### src/rtl/reg_file.sv
// rtl/reg_file.sv - 31x32 register file with write-through bypass and per-register pending-write scoreboard
module reg_file (
    input  logic        clk,
    input  logic        nrst,
    input  logic [4:0]  i_ID_reg_RegAddr1,
    input  logic [4:0]  i_ID_reg_RegAddr2,
    input  logic        i_ID_reg_Use1,
    input  logic        i_ID_reg_Use2,
    output logic [31:0] o_ID_reg_RegData1,
    output logic [31:0] o_ID_reg_RegData2,
    input  logic        i_ID_reg_Issue,
    input  logic [4:0]  i_ID_reg_DstAddr,
    input  logic        i_WB_reg_RegWrite,
    input  logic [4:0]  i_WB_reg_RegAddr,
    input  logic [31:0] i_WB_reg_RegData,
    input  logic        i_ID_reg_Flush,
    output logic        o_ID_reg_Stall,
    output logic        o_ID_reg_Overflow,
    output logic        o_ID_reg_Underflow
);

    logic [31:0] regs [1:31];
    logic [1:0]  pend [1:31];
    logic        overflow;
    logic        underflow;
    logic        wb_en;
    logic        issue_en;
    logic        stall;

    assign wb_en = i_WB_reg_RegWrite && (i_WB_reg_RegAddr != 5'd0);

    function automatic logic [31:0] read_port(input logic [4:0] addr);
        if (addr == 5'd0)
            return 32'd0;
        else if (wb_en && (i_WB_reg_RegAddr == addr))
            return i_WB_reg_RegData;
        else
            return regs[addr];
    endfunction

    // A writeback landing this cycle retires one pending write; a count of 0 never goes negative.
    function automatic logic still_pending(input logic [4:0] addr);
        logic wb_hit;
        wb_hit = wb_en && (i_WB_reg_RegAddr == addr);
        if (addr == 5'd0)
            return 1'b0;
        else if (pend[addr] > 2'd1)
            return 1'b1;
        else
            return (pend[addr] == 2'd1) && !wb_hit;
    endfunction

    assign o_ID_reg_RegData1 = read_port(i_ID_reg_RegAddr1);
    assign o_ID_reg_RegData2 = read_port(i_ID_reg_RegAddr2);

    assign stall = (i_ID_reg_Use1 && still_pending(i_ID_reg_RegAddr1)) ||
                   (i_ID_reg_Use2 && still_pending(i_ID_reg_RegAddr2));
    assign o_ID_reg_Stall     = stall;
    assign o_ID_reg_Overflow  = overflow;
    assign o_ID_reg_Underflow = underflow;

    assign issue_en = i_ID_reg_Issue && (i_ID_reg_DstAddr != 5'd0) && !stall;

    always_ff @(posedge clk) begin
        if (!nrst) begin
            for (int a = 1; a < 32; a++) begin
                regs[a] <= 32'd0;
                pend[a] <= 2'd0;
            end
            overflow  <= 1'b0;
            underflow <= 1'b0;
        end else begin
            if (wb_en)
                regs[i_WB_reg_RegAddr] <= i_WB_reg_RegData;
            if (i_ID_reg_Flush) begin
                for (int a = 1; a < 32; a++)
                    pend[a] <= 2'd0;
            end else begin
                for (int a = 1; a < 32; a++) begin
                    logic inc;
                    logic dec;
                    inc = issue_en && (i_ID_reg_DstAddr == 5'(a));
                    dec = wb_en && (i_WB_reg_RegAddr == 5'(a));
                    if (inc && !dec) begin
                        if (pend[a] == 2'd3)
                            overflow <= 1'b1;
                        else
                            pend[a] <= pend[a] + 2'd1;
                    end else if (dec && !inc) begin
                        if (pend[a] == 2'd0)
                            underflow <= 1'b1;
                        else
                            pend[a] <= pend[a] - 2'd1;
                    end
                end
            end
        end
    end

endmodule

### config.mk
export PLATFORM = asap7
export DESIGN_NAME = reg_file
export DESIGN_NICKNAME = d
export VERILOG_FILES = /design/src/rtl/reg_file.sv
export SDC_FILE = /design/constraint.sdc
export NUM_CORES = 2
export LEC_CHECK = 0
export BUFFER_PORTS_ARGS = -buffer_cell BUFx2_ASAP7_75t_R
export CAP_MARGIN = 20
export CORE_AREA = 1 1 50.8 51
export CORNER = TC
export DETAILED_ROUTE_END_ITERATION = 7
export DIE_AREA = 0 0 51.8 52
export MAX_ROUTING_LAYER = M5
export SLEW_MARGIN = 30
export SYNTH_ARGS = -nofsm -noshare
export SYNTH_HDL_FRONTEND = slang
export SYNTH_SLANG_ARGS = --single-unit
### constraint.sdc
# times in ps, capacitances in fF
create_clock -name clk -period 770 [get_ports clk]
set_input_delay 0 -clock clk [delete_from_list [all_inputs] [get_ports clk]]
set_output_delay 0 -clock clk [all_outputs]
set_load 10 [all_outputs]
# Yosys cells after proc, flatten, opt, wreduce, memory -nomap -nowiden
# Memory sizes are Yosys's and may differ from the RTL's.
# Index checks and enable logic that the tools add are counted.
[totals]
n_memories = 2
register_bits = 2
ram_bits = 1054
rom_bits = 0
in_bits = 59
latch_bits = 0
[mem_list]
columns = ["name", "words", "width", "rd", "rd_clocked_by_memory_dff", "write_ports", "line", "source"]
rows = [
  ["regs", 31, 32, 2, 0, 31, "22", "logic [31:0] regs [1:31];"],
  ["pend", 31, 2, 33, 0, 31, "23", "logic [1:0] pend [1:31];"],
]
[classes]
n_lt_le_gt_ge = 2
bitwise = 93
mul = 0
eq_ne = 97
muxes = 665
shift = 0
n_addsub = 62
reduce_logical = 235
div_mod_pow = 0
[ops]
columns = ["op", "count"]
rows = [
  ["2-to-1 mux 1 bit", 566],
  ["2-to-1 mux 2 bit", 93],
  ["== test 5 bit, second input constant", 32],
  ["2-to-1 mux 32 bit", 5],
  ["logical AND 1 bit", 133],
  ["bitwise OR 1 bit", 93],
  ["== test 5 x 4 -> 1 bit, second input constant", 16],
  ["logical NOT 1 bit", 65],
  ["adder 2 x 1 -> 2 bit, second input constant", 31],
  ["== test 2 bit, second input constant", 31],
  ["logical NOT 2 bit", 31],
  ["subtractor 2 x 1 -> 2 bit, second input constant", 31],
  ["== test 5 x 3 -> 1 bit, second input constant", 8],
  ["OR reduction 32 bit", 1],
  ["== test 5 x 2 -> 1 bit, second input constant", 4],
  ["== test 5 x 1 -> 1 bit, second input constant", 2],
  ["== test 5 bit", 2],
  ["logical NOT 5 bit", 2],
  ["nonzero test 5 bit", 2],
  ["2-to-1 mux 5 bit", 1],
  ["== test 2 x 1 -> 1 bit, second input constant", 2],
  ["greater-than comparator 2 x 1 -> 1 bit, second input constant", 2],
  ["logical OR 1 bit", 1],
]

# Logic depth before layout (Yosys ltp)
[logic_depth]
word_depth = 136
ltp_mapped = 16

# Worst setup path before layout
# Ideal clock, no wire load.
[synth_path]
path_kind = "flip-flop to flip-flop"
startpoint = "memory pend[23][0]"
endpoint = "register underflow (netlist: o_ID_reg_Underflow)"
stages_incl_launch_ff = 15
t_arrival_ps = 469.7
setup_time_ps = 6.2
path_slack_ps = 294.1
required_time_ps = 763.8
n_path_buf = 3
cell_sequence = "DFFHQNx1 BUFx2 NAND2x1 OA211x2 AO21x1 OR5x1 OA211x2 AO21x2 BUFx3 BUFx6f OR3x1 AO32x1 OR5x1 OR4x1 OA31x2"
[synth_rtl]
columns = ["element", "line", "source"]
rows = [
  ["start: declaration", "23", ""],
  ["end signal: assignment", "71", "underflow <= 1'b0;"],
  ["end signal: assignment", "91", "underflow <= 1'b1;"],
  ["end: declaration", "25", "logic underflow;"],
]

# Worst setup path after layout
[layout_path]
startpoint = "input i_ID_reg_RegAddr1[0]"
endpoint = "register underflow (netlist: o_ID_reg_Underflow)"
[layout_between]
elab_chain_len = 135
elab_cells_between_ends = 260
[layout_rtl]
columns = ["element", "line", "source"]
rows = [
  ["start: declaration", "5", "input logic [4:0] i_ID_reg_RegAddr1,"],
  ["parallel branches: the longest is 5 deep, another holds memory read (31 x 2 bit)", "--", ""],
  ["2-to-1 mux 1 bit (*)", "45", "if (addr == 5'd0)"],
  ["logical AND 1 bit (*)", "56", "assign stall = (i_ID_reg_Use1 && still_pending(i_ID_reg_RegAddr1)) ||"],
  ["logical OR 1 bit (*)", "56", ""],
  ["logical NOT 1 bit (*)", "62", "assign issue_en = i_ID_reg_Issue && (i_ID_reg_DstAddr != 5'd0) && !stall;"],
  ["logical AND 1 bit (*)", "62", ""],
  ["logical AND 1 bit", "82", "inc = issue_en && (i_ID_reg_DstAddr == 5'(a));"],
  ["logical NOT 1 bit", "89", "end else if (dec && !inc) begin"],
  ["[115 not listed]", "--", ""],
  ["2-to-1 mux 1 bit", "89", ""],
  ["2-to-1 mux 1 bit", "84", "if (inc && !dec) begin"],
  ["2-to-1 mux 1 bit", "90", "if (pend[a] == 2'd0)"],
  ["2-to-1 mux 1 bit", "89", ""],
  ["2-to-1 mux 1 bit", "84", ""],
  ["2-to-1 mux 1 bit", "90", ""],
  ["2-to-1 mux 1 bit", "89", ""],
  ["2-to-1 mux 1 bit (*)", "84", ""],
]
# Every way passes the cells marked *. The select of a mux whose other input is x is not followed.
# A chain may end at the register's enable or synchronous reset.

==> results <==
- Dividing total power by cell area gives a power density of 3880 nW/um^2.
- For the pin with the worst max-slew slack, the measured transition is 272 ps.
- The number of port buffers is 125.
- The fraction of final layout cells sized beyond drive strength 1 is 33.7%.
- The detailed router finished its first iteration with 2,985 violations.
- The mean cell area of the mapped netlist is 0.115 sq um.
- The first global-routing pass estimated 48.5 mm of wire.
- Counting I/O delays and the setup requirement, the final critical path takes 653 ps.
- The total M3 wirelength after detailed routing is 16.8 mm.
- The clock transition at the register clock pins on the worst setup and hold paths after CTS is 18 ps.
- In this run the worst path has a maximum fanout of 65.
- The die height is 52 um.
- The count of endpoints failing setup in the final report is 0.
- After global routing the overflow that remains totals 0.
- Clock tree synthesis found a total of 1,056 sinks.
- The synthesized netlist cell count is 8,612.
- Setup repair after global routing left no endpoint under its margin.
- The number of diodes is 0.
- Counting distinct cell types in the post-synthesis netlist gives 37.
- After detailed routing, the wire length on M2 is 12.1 mm.
- Counting flops and latches in the post-synthesis netlist gives 1,056.
- During I/O placement, the number of pins put on the boundary was 126.
- Across all layers, the routed design uses 86,400 vias.
- Wires add up to 35.5 mm.
- The largest net degree at the start of global routing is 204.
- The net count of the finished layout is 8,211.
- The final period utilization is 84.8%.
- The final-report max-slew violation count was 0.
- The area taken by multi-input logic gates is 569 sq um.
- Clock latency on the worst-skew pair, taken at its later pin, is 104 ps.
- The number of nets with antenna violations after detailed routing is 0.
- For this run, the total global-route usage over all layers was measured as 19.6%.
- The net count after synthesis is 8,671.
- TritonCTS built the clock tree.
- The sequential element share of the synthesized area is 31.2%.
- The number of hold-repair buffers added at the cts stage is 151.
- In this run the static leakage power is 993 nW.
- After detailed routing, the number of remaining DRC violations is 0.
- The detail-routed via count per cell is 9.98.
- The area of the die is 2690 sq um.
- The register area is 308 sq um.
- Once the floorplan was initialized, standard cells occupied 40.0% of the core.
- The hold violation count in the final report was 0.
- Among all flip-flop cells after synthesis, the most frequent one is DFFHQNx1.
- The required time reported for the critical path endpoint is 863 ps.
- The element type at the critical path end is a flop.
- The H-tree generated during clock tree synthesis spans 2 levels.
- The area growth from synthesis to layout is 2.44%.
- Setup total negative slack on the finished layout was measured at 0 ps.
- The startpoint type of the worst setup path is an input port.
- The data arrival time at the worst-slack endpoint is 746 ps.
- Row generation in the floorplan step produced 184 rows.
- The number of iterations in the first detailed-routing pass is 5.
- The total power is 0.00393 W.
- The flow ran to the end, and the final reports show no timing, DRC or antenna violations.
- Summing every instance area after synthesis gives 987 sq um.
- The worst-case vdd ir drop is 2090 uV.
- The tightest min-delay check is of the in -> reg type.
- After legalization and detailed placement, the total HPWL measured 19.3 mm.
- In the detailed route, the total length drawn on M4 is 5.61 mm.
- The kind of critical path is in -> reg.
- Across the routed clock network, the largest skew measured is 6.64 ps.
- The wire length per cell after detailed routing is 4.10 um.
- Across the run, the number of max-cap violations was 0.
- After filler insertion, the fill cell instance count of the layout stands at 12,100.
- The clock tree root buffer cell is BUFx16f.
- TritonCTS created 61 clock buffers.
- Headroom to the max-slew limit came out at 15.0%.
- In the synthesized netlist the async set-or-reset flop fraction comes to 0%.
- The number of warnings printed during yosys synthesis is 3.
- The number of global-route vias before repair came to 70,100.
- The final weighted congestion in routability-driven placement is 0.689.
- The maximum clock rate is 1530 MHz.
- The deepest clock path buffer count is 3.
- The die extent in x is 51.8 um.
- In this run the standard cell core region covers 2470 sq um.
- Buffers added to address setup during post-CTS repair amount to 0.
## where the power goes
part,switching [W],internal (W),total (W),leakage [nW]
sequential,0.0000140,0.00165,0.00167,231
combinational,0.000431,0.000272,0.000704,709
clock,0.000641,0.000914,0.00155,52.0
## worst max-delay path: stages
cell and delay [ps]:
BUFx8 28, INVx6 73, OA211x2 72, OR3x1 30
OA211x2 36, OA21x2 26, AO21x2 53, NOR2x2 63
INVx2 79, OA21x2 49, OR5x1 47, OR4x1 44
OA31x2 26
## Yosys cell counts (51+ instances only)
library cell  instances  share of area (%)
AO21x1             1206                 11
AND2x2               82               0.73
OA21x2              167                1.7
INVx1               847                3.8
OA211x2            1817                 21
NOR2x1              139                1.2
AOI211x1             51               0.90
BUFx2               960                7.1
DFFHQNx1           1056                 31
AND3x1              301                2.7
NAND2x1            1225                 11
OR3x1               410                3.6
OR2x2                87               0.77
## cell type report
| class | count | share of cell area (%) |
|---|---|---|
| Sequential cell | 1056 | 30.4 |
| Clock inverter | 16 | 0.183 |
| Multi-Input combinational cell | 5719 | 56.3 |
| Inverter | 851 | 3.71 |
| Timing Repair Buffer | 463 | 4.94 |
| Tap cell | 461 | 1.33 |
| Clock buffer | 96 | 3.12 |
## kinds of logic (layout without fill, tap and decap cells)
kind of cell	after synthesis	after routing	synth area share, %
flops	1056	1056	31.2
xor+xnor	10	10	0.162
buf+inv	1837	1426	11.2
compound gates	3367	3367	36.5
simple gates	2342	2342	21.0
## final timing paths
path,start,end,slack [ps],depth (start not counted)
setup / recovery,i_ID_reg_RegAddr1[0],o_ID_reg_Underflow,117,13
hold / removal,i_WB_reg_RegData[4],regs[1][4],19,4
setup reg to reg,pend[11][0],o_ID_reg_Underflow,118,12
hold reg to reg,pend[8][0],pend[8][0],71,1
## layer usage
| metal | part of all wire, % | global-route usage (%) | vias up |
|---|---|---|---|
| M7 | 0 | - | - |
| M6 | 0 | - | 0 |
| M5 | 3.0 | 2.81 | 0 |
| M4 | 16 | 5.47 | 723 |
| M3 | 47 | 30.2 | 8216 |
| M2 | 34 | 34.8 | 48000 |
| M1 | - | - | 29400 |
## per-stage QoR
step,hold slack (ps),instance area (sq um),util (%),worst slack (ps),instances
after floorplan,19.4,987,-,294,8612
after global placement,59.8,954,38.6,88.6,8360
after detailed placement,58.7,957,38.7,91.3,8372
final,18.5,1010,40.9,117,8662
after CTS,0.164,1000,40.5,121,8635
after global routing,13.9,1010,40.9,108,8662
## registers in the layout (all words and copies together), names as in the netlist
| register | flops |
|---|---|
| o_ID_reg_Underflow | 1 |
| pend | 62 |
| o_ID_reg_Overflow | 1 |
| regs | 992 |
## cell usage in the layout, fill, tap and decap left out, drive strengths merged
| cell | count |
|---|---|
| DFFHQN | 1056 |
| AO22 | 1 |
| OR5 | 20 |
| AND3 | 301 |
| NOR3 | 2 |
| AND2 | 82 |
| OR4 | 36 |
| NAND3 | 4 |
| AND5 | 7 |
| OA21 | 167 |
| AOI22 | 1 |
| AO221 | 48 |
| OA31 | 5 |
| OAI22 | 2 |
| AOI211 | 51 |
| OA211 | 1817 |
| BUF | 559 |
| NAND2 | 1225 |
| OAI21 | 16 |
| AO32 | 13 |
| AOI221 | 3 |
| AND4 | 28 |
| XNOR2 | 10 |
| OR3 | 410 |
| AO33 | 4 |
| INV | 865 |
| AO21 | 1207 |
| AOI21 | 31 |
| OR2 | 87 |
| NOR2 | 140 |
| OA22 | 1 |
| CKINVDC | 2 |
(Power assumes the default switching activity.)
